<file path="config.mk">
export PLATFORM = asap7
export DESIGN_NAME = gpu_rect_addrgen
export DESIGN_NICKNAME = d
export VERILOG_FILES = /design/src/rtl/gpu_definitions_pkg.sv /design/src/rtl/gpu_row_base.sv /design/src/rtl/gpu_rect_addrgen.sv
export SDC_FILE = /design/constraint.sdc
export NUM_CORES = 1
export LEC_CHECK = 0
export BUFFER_PORTS_ARGS = -buffer_cell BUFx4_ASAP7_75t_R
export CAP_MARGIN = 20
export CELL_PAD_IN_SITES_DETAIL_PLACEMENT = 1
export CELL_PAD_IN_SITES_GLOBAL_PLACEMENT = 1
export CORE_MARGIN = 1
export CORE_UTILIZATION = 38
export CORNER = BC
export DETAILED_ROUTE_END_ITERATION = 10
export GPL_TIMING_DRIVEN = 0
export PLACE_DENSITY_LB_ADDON = 0.1
export SYNTH_ARGS = -nofsm -noshare
export SYNTH_HDL_FRONTEND = slang
export SYNTH_SLANG_ARGS = --single-unit
export TNS_END_PERCENT = 50
</file>
<file path="constraint.sdc">
# times in ps, capacitances in fF
create_clock -name clk -period 720 [get_ports clk]
set_input_delay 36 -clock clk [delete_from_list [all_inputs] [get_ports clk]]
set_output_delay 36 -clock clk [all_outputs]
set_load 2 [all_outputs]
</file>
<file path="src/rtl/gpu_definitions_pkg.sv">
// Framebuffer geometry defaults and the address-generator state encoding.
// Shared by gpu_rect_addrgen and gpu_row_base; optional clip feature: GPU_ADDRGEN_CLIP_EN.
package gpu_definitions;

   localparam int FB_WIDTH    = 320;
   localparam int FB_HEIGHT   = 240;
   localparam int WIDTH_BITS  = $clog2(FB_WIDTH);
   localparam int HEIGHT_BITS = $clog2(FB_HEIGHT);
   localparam int SUM_BITS    = $clog2(FB_WIDTH * FB_HEIGHT);

   typedef enum logic [1:0] {
      IDLE  = 2'd0,
      SETUP = 2'd1,
      RUN   = 2'd2,
      DONE  = 2'd3
   } addrgen_state_t;

endpackage

</file>
<file path="src/rtl/gpu_row_base.sv">
// Row base register (ymin*FB_WIDTH, then +FB_WIDTH per row) and the y counter.
// Latency: load/advance take effect on the next clock; no backpressure of its own.
// Backpressure: advance is only pulsed by the parent on an accepted end-of-row beat.
module gpu_row_base #(
   parameter int FB_WIDTH    = 320,
   parameter int HEIGHT_BITS = 8,
   parameter int SUM_BITS    = 17
) (
   input  logic                   clk,
   input  logic                   rst,
   input  logic                   load,
   input  logic                   advance,
   input  logic [HEIGHT_BITS-1:0] ymin,
   output logic [SUM_BITS-1:0]    base,
   output logic [HEIGHT_BITS-1:0] y
);

   localparam logic [SUM_BITS-1:0] ROW_STEP = SUM_BITS'(FB_WIDTH);

   always_ff @(posedge clk or posedge rst) begin
      if (rst) begin
         base <= '0;
         y    <= '0;
      end else if (load) begin
         // constant multiply, evaluated once per rectangle
         base <= SUM_BITS'(ymin) * ROW_STEP;
         y    <= ymin;
      end else if (advance) begin
         base <= base + ROW_STEP;
         y    <= y + 1'b1;
      end
   end

endmodule

</file>
<file path="src/rtl/gpu_rect_addrgen.sv">
// Row-major rectangle walker emitting addr = y*FB_WIDTH + x, one beat per accepted handshake.
// Latency: start at N -> first out_valid at N+2; done pulses one cycle after the last handshake.
// Backpressure: out_valid/addr/x/y hold while out_ready is low; GPU_ADDRGEN_CLIP_EN enables clipping.
module gpu_rect_addrgen #(
   parameter int FB_WIDTH    = gpu_definitions::FB_WIDTH,
   parameter int FB_HEIGHT   = gpu_definitions::FB_HEIGHT,
   parameter int WIDTH_BITS  = $clog2(FB_WIDTH),
   parameter int HEIGHT_BITS = $clog2(FB_HEIGHT),
   parameter int SUM_BITS    = $clog2(FB_WIDTH * FB_HEIGHT)
) (
   input  logic                   clk,
   input  logic                   rst,
   input  logic                   start,
   input  logic [WIDTH_BITS-1:0]  x0,
   input  logic [WIDTH_BITS-1:0]  x1,
   input  logic [HEIGHT_BITS-1:0] y0,
   input  logic [HEIGHT_BITS-1:0] y1,
   output logic                   out_valid,
   input  logic                   out_ready,
   output logic [SUM_BITS-1:0]    addr,
   output logic [WIDTH_BITS-1:0]  x,
   output logic [HEIGHT_BITS-1:0] y,
   output logic                   busy,
   output logic                   done
);

   import gpu_definitions::*;

   addrgen_state_t state_q, state_d;

   logic [WIDTH_BITS-1:0]  xmin_q, xmax_q, x_q;
   logic [HEIGHT_BITS-1:0] ymin_q, ymax_q, y_cur;
   logic [SUM_BITS-1:0]    base;
   logic                   latch, load_row, adv_row, x_load, x_inc;
   logic                   clip_empty;

`ifdef GPU_ADDRGEN_CLIP_EN
   assign clip_empty = (int'(xmin_q) >= FB_WIDTH) || (int'(ymin_q) >= FB_HEIGHT);
`else
   assign clip_empty = 1'b0;
`endif

   always_ff @(posedge clk or posedge rst) begin
      if (rst) state_q <= IDLE;
      else     state_q <= state_d;
   end

   always_comb begin
      state_d  = state_q;
      latch    = 1'b0;
      load_row = 1'b0;
      adv_row  = 1'b0;
      x_load   = 1'b0;
      x_inc    = 1'b0;
      case (state_q)
         IDLE: begin
            if (start) begin
               latch   = 1'b1;
               state_d = SETUP;
            end
         end
         SETUP: begin
            load_row = 1'b1;
            x_load   = 1'b1;
            state_d  = clip_empty ? DONE : RUN;
         end
         RUN: begin
            if (out_ready) begin
               if (x_q < xmax_q) begin
                  x_inc = 1'b1;
               end else if (y_cur < ymax_q) begin
                  // row change folds into the same handshake: no bubble
                  x_load  = 1'b1;
                  adv_row = 1'b1;
               end else begin
                  state_d = DONE;
               end
            end
         end
         DONE:    state_d = IDLE;
         default: state_d = IDLE;
      endcase
   end

   always_ff @(posedge clk or posedge rst) begin
      if (rst) begin
         xmin_q <= '0;
         xmax_q <= '0;
         ymin_q <= '0;
         ymax_q <= '0;
         x_q    <= '0;
      end else begin
         if (latch) begin
            xmin_q <= (x0 < x1) ? x0 : x1;
            xmax_q <= (x0 < x1) ? x1 : x0;
            ymin_q <= (y0 < y1) ? y0 : y1;
            ymax_q <= (y0 < y1) ? y1 : y0;
         end
`ifdef GPU_ADDRGEN_CLIP_EN
         if (state_q == SETUP) begin
            if (int'(xmax_q) > FB_WIDTH - 1)  xmax_q <= WIDTH_BITS'(FB_WIDTH - 1);
            if (int'(ymax_q) > FB_HEIGHT - 1) ymax_q <= HEIGHT_BITS'(FB_HEIGHT - 1);
         end
`endif
         if (x_load)     x_q <= xmin_q;
         else if (x_inc) x_q <= x_q + 1'b1;
      end
   end

   gpu_row_base #(
      .FB_WIDTH    (FB_WIDTH),
      .HEIGHT_BITS (HEIGHT_BITS),
      .SUM_BITS    (SUM_BITS)
   ) u_row_base (
      .clk     (clk),
      .rst     (rst),
      .load    (load_row),
      .advance (adv_row),
      .ymin    (ymin_q),
      .base    (base),
      .y       (y_cur)
   );

   assign addr      = base + SUM_BITS'(x_q);
   assign x         = x_q;
   assign y         = y_cur;
   assign out_valid = (state_q == RUN);
   assign busy      = (state_q != IDLE);
   assign done      = (state_q == DONE);

endmodule
</file>
# Word-level counts from Yosys, hierarchy flattened
# Cells that the tools add are included.
op_classes:
  n_mux: 26
  n_eq_ne: 7
  magnitude_cmp: 4
  n_mul: 1
  n_reduce_logical: 5
  n_addsub: 4
op_table:
  columns: ["cell", "count"]
  rows:
  - ["$mux W9", 4]
  - ["$mux W17", 2]
  - ["$mux W8", 4]
  - ["$lt A9 B9 Y1", 2]
  - ["$add A17 B9 Y17", 1]
  - ["$add A17 B9 Y17 const B", 1]
  - ["$lt A8 B8 Y1", 2]
  - ["$mul A8 B3 Y11 const B", 1]
  - ["$mux W1", 10]
  - ["$add A9 B1 Y9 const B", 1]
  - ["$add A8 B1 Y8 const B", 1]
  - ["$mux W2", 4]
  - ["$pmux W2 S4", 1]
  - ["$ne A2 B2 Y1 const B", 3]
  - ["$reduce_bool A2 Y1", 3]
  - ["$eq A2 B2 Y1 const B", 2]
  - ["$reduce_and A4 Y1", 1]
  - ["$eq A2 B1 Y1 const B", 1]
  - ["$logic_not A2 Y1", 1]
  - ["$ne A2 B1 Y1 const B", 1]
  - ["$pmux W1 S2", 1]
word_totals:
  word_cells: 55
  ff_bits: 70
  inputBits: 38

# Depth between registers and ports, before layout
# Gate-level depths: netlist (run 1).
depth:
  depth_word: 7
  depth_mapped: 13
  mapped_depth_nobuf: 12

# Modules after synthesis
# From an unflattened synthesis (run 1), not the netlist that was laid out.
unflattened:
  cells_unflattened: 610
  area_unflattened_um2: 79.621
by_module_without_submodules:
  columns: ["mod", "instances", "cells_each", "area_each_um2"]
  rows:
  - ["gpu_rect_addrgen", 1, 423, 55.958]
  - ["gpu_row_base", 1, 187, 23.663]

# Worst setup path before layout (run 1)
# No wires, ideal clock.
synth_timing:
  kind: "register to register"
  from: "reg ymin_q[3]"
  to: "reg u_row_base.base[14]"
  path_slack_ps: 415.2
  t_arrival_ps: 290.1
  setup_time_ps: 14.7
  period_less_slack_ps: 304.8
  path_stages_with_launch: 14
  n_path_buf: 1
  t_required_ps: 705.3
  cell_sequence: "DFFASRHQNx1 BUFx2 XNOR2x2 OR3x1 INVx1 FAx1 INVx1 FAx1 OR2x2 MAJx2 OA211x2 XNOR2x2 NAND2x1 OA21x2"
synth_via:
  elab_chain_len: 2
synth_lines:
  columns: ["item", "line_no", "rtl"]
  rows:
  - ["start, declared", "gpu_rect_addrgen.sv:32", "logic [HEIGHT_BITS-1:0] ymin_q, ymax_q, y_cur;"]
  - ["start signal, assigned", "gpu_rect_addrgen.sv:96", "ymin_q <= (y0 < y1) ? y0 : y1;"]
  - ["$mul A8 B3 Y11", "gpu_row_base.sv:26", "base <= SUM_BITS'(ymin) * ROW_STEP;"]
  - ["$mux W17", "gpu_row_base.sv:24", "end else if (load) begin"]
  - ["end signal, assigned", "gpu_row_base.sv:26", null]
  - ["end signal, assigned", "gpu_row_base.sv:29", "base <= base + ROW_STEP;"]
  - ["end, declared", "gpu_row_base.sv:14", "output logic [SUM_BITS-1:0] base,"]
# Every way passes these cells.
# A chain may end at the register's enable or synchronous reset.

# Worst setup path after layout (run 1)
layout_timing:
  from: "reg x_q[6] (netlist: x[6])"
  to: "out addr[16]"
layout_via:
  elab_chain_len: 1
layout_lines:
  columns: ["item", "line_no", "rtl"]
  rows:
  - ["start, declared", "gpu_rect_addrgen.sv:31", "logic [WIDTH_BITS-1:0] xmin_q, xmax_q, x_q;"]
  - ["start signal, assigned", "gpu_rect_addrgen.sv:105", "if (x_load) x_q <= xmin_q;"]
  - ["start signal, assigned", "gpu_rect_addrgen.sv:106", "else if (x_inc) x_q <= x_q + 1'b1;"]
  - ["$add A17 B9 Y17", "gpu_rect_addrgen.sv:124", "assign addr = base + SUM_BITS'(x_q);"]
  - ["end, declared", "gpu_rect_addrgen.sv:20", "output logic [SUM_BITS-1:0] addr,"]
# Every way passes these cells.

==> metrics.yaml, run 1 <==
run_status:
  status: "completed"
placement:
  dp_hpwl_mm: 1.51
  portBuffers: 74
  routabilityCongestion: 0.572
final_layout:
  utilization_pct: 46.2
  drive_above_1_share_pct: 41.0
  fin_nets: 762
  antennaDiodeCount: 0
  syn_to_final_growth_pct: 19.7
clock_tree:
  ctsHoldBuffers: 0
  cts_resized: 0
  cts_buffer_depth: 2
  cts_setup_buffers: 0
  cts.sinks: 64
  cts_made_buffers: 9
  clockRootBuffer: "BUFx4"
  clk_latency_ps: 47
  htree_levels: 3
  cts_tree: "built"
  path_clk_slew_ps: 15
critical_path:
  path_class: "flop to output pin"
  start_kind: "flop"
  regToRegSetupSlack_ps: 396
  crit_required_ps: 684
  cp-end-kind: "output pin"
  cp.arrival_ps: 314
  cp_max_fo: 6
logic_synthesis:
  synth_xor_xnor_area_share_pct: 7.75
  synth_compound_area_share_pct: 28.9
  synthDistinctLibCells: 41
  synth_area_um2: 76.7
  synth_comb_area_leader: "compound AO/OA/AOI/OAI gates"
  synthAdderAreaFrac_pct: 1.73
  ys_seq_area_share_pct: 31.6
  ys.flop_type: "DFFASRHQNx1"
  synth-simple-area-share_pct: 21.2
  syn_inst: 573
  synth-seq-cells: 64
  synthArstFlopShare_pct: 100
  synth_warnings: 1
  syn_area_per_cell_um2: 0.134
die:
  die_h_um: 16.2
  die_area_um2: 263
  core_area_um2: 199
  die_w_um: 16.2
  start_util_pct: 38.6
  rows: 52
  io_pins: 75
pwr:
  combPwrFrac_pct: 66.9
  clockPowerShare_pct: 7.8
  p_switching_uw: 481
  pwr-share-seq_pct: 25.3
  leakagePower_nw: 50.9
  switching_share_pct: 40.7
  p_int_uw: 700
  peakVddDrop_uv: 2710
  finalPower_mw: 1.18
  power_per_cell_area_nw_per_um2: 12900
route:
  drcViolationCount: 0
  wl_mm: 1.87
  drtPass1Iterations: 4
  via_count: 5851
  avgRoutedWirePerCell_um: 2.25
  viasPerCell: 7.06
  antenna_left: 0
  first_iter_violations: 96
sta:
  rsz0062_at_grt: "no"
  min_period_ps: 350
  setup_viol: 0
  hold_viol_final: 0
  period_share_pct: 48.6
  slew-limit-headroom_pct: 72.1
  finClkSkew_ps: 3.39
  timing.setup.tns_ps: 0
  worst_pin_slew_ps: 89.2
  maxSlewViolCount: 0
  clock.fmax_mhz: 2860
grt:
  grt_pass1_wl_mm: 2.92
  grt_pass1_vias: 5647
  grt_use_total_pct: 8.72
  grt_overflow: 0
  grt_max_degree: 42
job:
  maxCapViolCount: 0
worst_hold_path:
  holdCritPathClass: "primary input to async pin"
==> kinds of logic (layout without fill, tap and decap cells) <==
logic type,after synthesis,after routing
xor+xnor,37,37
flops,64,64
compound gates,165,165
other cells,1,64
buf+inv,118,207
fa+ha+maj,9,9
simple gates,179,179
==> area by class of cell <==
| class | count | area [um2] |
|---|---|---|
| multi-input cells | 390 | 45.8 |
| plain buffers | 41 | 3.27 |
| well taps | 104 | 3.03 |
| fillers | 1353 | 107 |
| repair buffers | 75 | 7.87 |
| clock inverters | 3 | 0.219 |
| clock buffers | 11 | 1.22 |
| flip-flops and latches | 64 | 24.3 |
| inverters | 77 | 3.41 |
| tie cells | 64 | 2.80 |
==> power by group through the flow <==
stage / sequential (mW) / clock, mW / combinational [mW]
2_1_floorplan: 0.291 / 0 / 0.638
3_3_place_gp: 0.302 / 0 / 0.787
3_5_place_dp: 0.303 / 0 / 0.794
4_1_cts: 0.299 / 0.0946 / 0.795
5_1_grt: 0.304 / 0.0984 / 0.825
6_report: 0.299 / 0.0927 / 0.790
==> Yosys cell counts (all sizes together), types with 10 or more instances <==
library cell | instances | share of area, %
OAI21 | 11 | 1.7
OA211 | 47 | 7.1
AND3 | 10 | 1.1
AO211 | 16 | 4.9
DFFASRHQN | 64 | 32
NAND2 | 53 | 6.0
AND2 | 14 | 1.6
XNOR2 | 26 | 5.5
OA21 | 17 | 2.3
AO22 | 10 | 1.7
INV | 77 | 4.4
BUF | 41 | 4.3
AO21 | 23 | 2.6
OR2 | 18 | 2.1
NOR2 | 15 | 1.7
XOR2 | 11 | 2.3
OR3 | 44 | 5.0
==> routing by layer <==
metal	wire (um)	vias to the layer above	GRT usage, %
M2	797	3277	21.3
M3	891	275	17.1
M7	0	-	0
M1	-	2245	-
M4	123	54	1.66
M6	0	0	0
M5	53	0	2.56
==> per-stage QoR <==
step / area [um2] / cells / worst slack (ps) / hold WS (ps)
after floorplan: 79.5 / 636 / 415 / 38.2
after global placement: 90.1 / 814 / 401 / 43.1
after detailed placement: 90.4 / 815 / 400 / 44.0
after CTS: 91.9 / 829 / 367 / 9.58
after global routing: 91.9 / 829 / 359 / 8.17
final: 91.9 / 829 / 370 / 9.70
==> worst max-delay path, stage by stage (launching register included) <==
cell and delay, ps:
DFFASRHQNx1 60, OR2x2 25, MAJx2 23, MAJx2 25, OR4x1 35, OR3x1 32, OR3x1 24, XOR2x2 24
BUFx4 18
==> placed cells by master, fill, tap and decap left out, types with 10 or more instances in the layout <==
cell type | Yosys | routed
OA211x2 | 47 | 47
DFFASRHQNx1 | 64 | 64
OAI21x1 | 11 | 11
AO22x1 | 10 | 10
OR3x1 | 44 | 44
NAND2x1 | 53 | 53
TIEHIx1 | 1 | 64
BUFx4 | 0 | 83
AND2x2 | 14 | 14
OA21x2 | 17 | 17
BUFx2 | 34 | 35
XNOR2x2 | 25 | 25
OR2x2 | 18 | 18
AO211x2 | 16 | 16
NOR2x1 | 15 | 15
AO21x1 | 23 | 23
INVx1 | 75 | 74
XOR2x2 | 11 | 11
AND3x1 | 10 | 10
==> sequential cells by signal (all words and copies together) (netlist names) <==
signal and count:
u_row_base.base 11, x 9, xmax_q 9, xmin_q 9, u_row_base.y 8, ymax_q 8
ymin_q 8, state_q 2
==> final timing paths <==
kind	startpoint	to	cells after the start
setup / recovery	x[6]	addr[16]	8
hold / removal	rst	x[0]	2
setup reg to reg	ymin_q[3]	u_row_base.base[14]	13
hold reg to reg	xmin_q[1]	x[1]	1
max in group asynchronous	rst	u_row_base.y[5]	3
min in group clk	start	state_q[0]	3
No activity file was read; power rests on OpenSTA's default activity.
==> run 2: changes to the inputs <==
==> constraint.sdc (replaced) <==
# times in ps, capacitances in fF
create_clock -name clk -period 320 [get_ports clk]
set_input_delay 16 -clock clk [delete_from_list [all_inputs] [get_ports clk]]
set_output_delay 16 -clock clk [all_outputs]
set_load 2 [all_outputs]
==> run 2 against run 1 <==
Wire length up 1.2%. First-iteration DRC count down 1.0%. Flip-flop and latch count did not move. Critical path type is now flop to flop. Largest power group unchanged. Highest routed layer unchanged.
==> metrics.yaml, run 2 (same netlist as run 1, synthesis figures left out) <==
clock_tree:
  cts_made_buffers: 9  # unchanged
  cts_buffer_depth: 2  # unchanged
  path_clk_slew_ps: 16  # about the same
  cts_tree: "built"
  cts.sinks: 64  # unchanged
  clk_latency_ps: 48  # about the same
  htree_levels: 3  # unchanged
  clockRootBuffer: "BUFx4"
sta:
  period_share_pct: 97.0
  slew-limit-headroom_pct: 72.0  # -0.080 points
  finClkSkew_ps: 3.35  # -0.0445 ps
  setup_viol: 0  # unchanged
  min_period_ps: 310
  worst_pin_slew_ps: 89.4  # +0.256 ps
  clock.fmax_mhz: 3220
  hold_viol_final: 0  # unchanged
  maxSlewViolCount: 0  # unchanged
  rsz0062_at_grt: "yes"
job:
  maxCapViolCount: 0  # unchanged
final_layout:
  fin_nets: 777  # +2.0%
  antennaDiodeCount: 0  # unchanged
  top_register: "u_row_base.base"
  layout_commonest_cell: "BUFx4"
  largest_reg_flops: 11  # unchanged
  finalInstanceArea_um2: 93.1  # +1.4%
  n_fill_cell: 1367  # +1.0%
  final_cell_mix: "BUFx4 (83), INVx1 (74), DFFASRHQNx1 (64), TIEHIx1 (64), NAND2x1 (53)"
  drive_above_1_share_pct: 42.3  # +1.3 points
  final_cells: 844  # +1.8%
  syn_to_final_growth_pct: 21.3
critical_path:
  path_cells: "BUFx3, XNOR2x2, OR3x1, INVx1, FAx1, INVx1, FAx1, OR2x2, MAJx2, OA211x2, XNOR2x2, NAND2x1, OA21x2"
  path_buf_inv: 3  # +2
  slowest_stage: "DFFASRHQNx1"
  start_kind: "flop"
  cp-end-kind: "flop"
  crit_family: "adder cells"
  path_class: "flop to flop"
  slowest_delay_ps: 40  # -20 ps
  cp.arrival_ps: 345  # +31 ps
  cp_max_fo: 7  # +1
  crit_required_ps: 354  # -330 ps
pwr:
  power_per_cell_area_nw_per_um2: 29000  # +130%
  peakVddDrop_uv: 6120  # +130%
  leakagePower_nw: 52.0  # +2.3%
die:
  die_h_um: 16.2  # unchanged
  core_area_um2: 199  # unchanged
  start_util_pct: 38.6  # unchanged
  rows: 52  # unchanged
  die_area_um2: 263  # unchanged
  io_pins: 75  # unchanged
  die_w_um: 16.2  # unchanged
route:
  via_count: 5965  # +1.9%
  drtPass1Iterations: 4  # unchanged
  viasPerCell: 7.07  # +0.14%
  drcViolationCount: 0  # unchanged
  wl_mm: 1.89  # +1.2%
  avgRoutedWirePerCell_um: 2.24  # -0.62%
  antenna_left: 0  # unchanged
  first_iter_violations: 95  # -1.0%
placement:
  portBuffers: 74  # unchanged
  dp.cells: 815  # unchanged
  routabilityCongestion: 0.572  # unchanged
  placed_cell_area_um2: 90.4  # unchanged
  dp_hpwl_mm: 1.51  # unchanged
worst_hold_path:
  holdCritPathClass: "primary input to async pin"
grt:
  gr-usage-m2_pct: 21.2  # -0.069 points
  grt_pass1_vias: 5703  # +0.99%
  grt_use_m4_pct: 1.72  # +0.060 points
  grt_use_total_pct: 8.76  # +0.037 points
  grtUsagem3_pct: 17.3  # +0.20 points
  grt_busiest_layer: "M2"
  grt_overflow: 0  # unchanged
  grt_max_degree: 42  # unchanged
  grt_pass1_wl_mm: 2.93  # +0.48%
run_status:
  status: "completed"
[run 2: final timing paths]
kind,slack [ps],cells past startpoint,from,end
min in group clk,5,3,y0[7],ymax_q[7]
max reg2reg,10,13,ymin_q[3],u_row_base.base[14]
max,10,13,ymin_q[3],u_row_base.base[14]
min reg2reg,42,1,xmin_q[1],x[1]
min,2,3,rst,x[0]
max in group asynchronous,250,4,rst,u_row_base.y[5]
[run 2: power breakdown]
group,total (mW),switching (mW),internal (mW)
clock,0.209,0.112,0.0967
sequential,0.669,0.145,0.524
combinational,1.82,0.837,0.985
total,2.70,1.09,1.61
[run 2: layout make-up]
| cell class | instances | area, um2 | share of cell area (%) |
|---|---|---|---|
| Tie cell | 64 | 2.80 | 3.01 |
| Clock buffer | 11 | 1.22 | 1.32 |
| Clock inverter | 3 | 0.219 | 0.235 |
| Sequential cell | 64 | 24.3 | 26.1 |
| Inverter | 77 | 3.41 | 3.66 |
| Buffer | 41 | 3.28 | 3.52 |
| Tap cell | 104 | 3.03 | 3.26 |
| Multi-Input combinational cell | 390 | 45.8 | 49.2 |
| Timing Repair Buffer | 90 | 9.10 | 9.77 |
[run 2: repair_timing]
| action | 4_1_cts | 5_1_grt |
|---|---|---|
| pin swaps | 2 | 4 |
| hold endpoints to repair | 26 | 0 |
| endpoints found under the setup margin | 3 | 2 |
| gates resized for setup | 2 | 0 |
| hold buffers | 6 | 0 |
| setup buffers | 3 | 6 |
| cloned | 0 | 0 |
[run 2: tightest hold or removal path, stage by stage]
cell   delay, ps
BUFx2         10
BUFx4         17
INVx2         31
[run 2: per-stage QoR]
step | power [mW] | util, % | setup TNS, ps | hold WS, ps | setup WS [ps]
after floorplan | 2.09 | - | 0 | 23.0 | 15.3
after global placement | 2.45 | 45.4 | 0 | 43.1 | 1.37
after detailed placement | 2.47 | 45.5 | -0.440 | 41.7 | -0.440
after CTS | 2.69 | 46.6 | 0 | 1.32 | 2.54
after global routing | 2.80 | 46.9 | -0.0246 | 0.0559 | -0.0246
final | 2.70 | 46.9 | 0 | 1.55 | 9.62
[run 2: metal layers]
layer  wire length (um)  vias to the layer above
M7                    0                        -
M6                    0                        0
M5                   50                        0
M4                  116                       50
M3                  912                      264
M2                  808                     3376
M1                    -                     2275
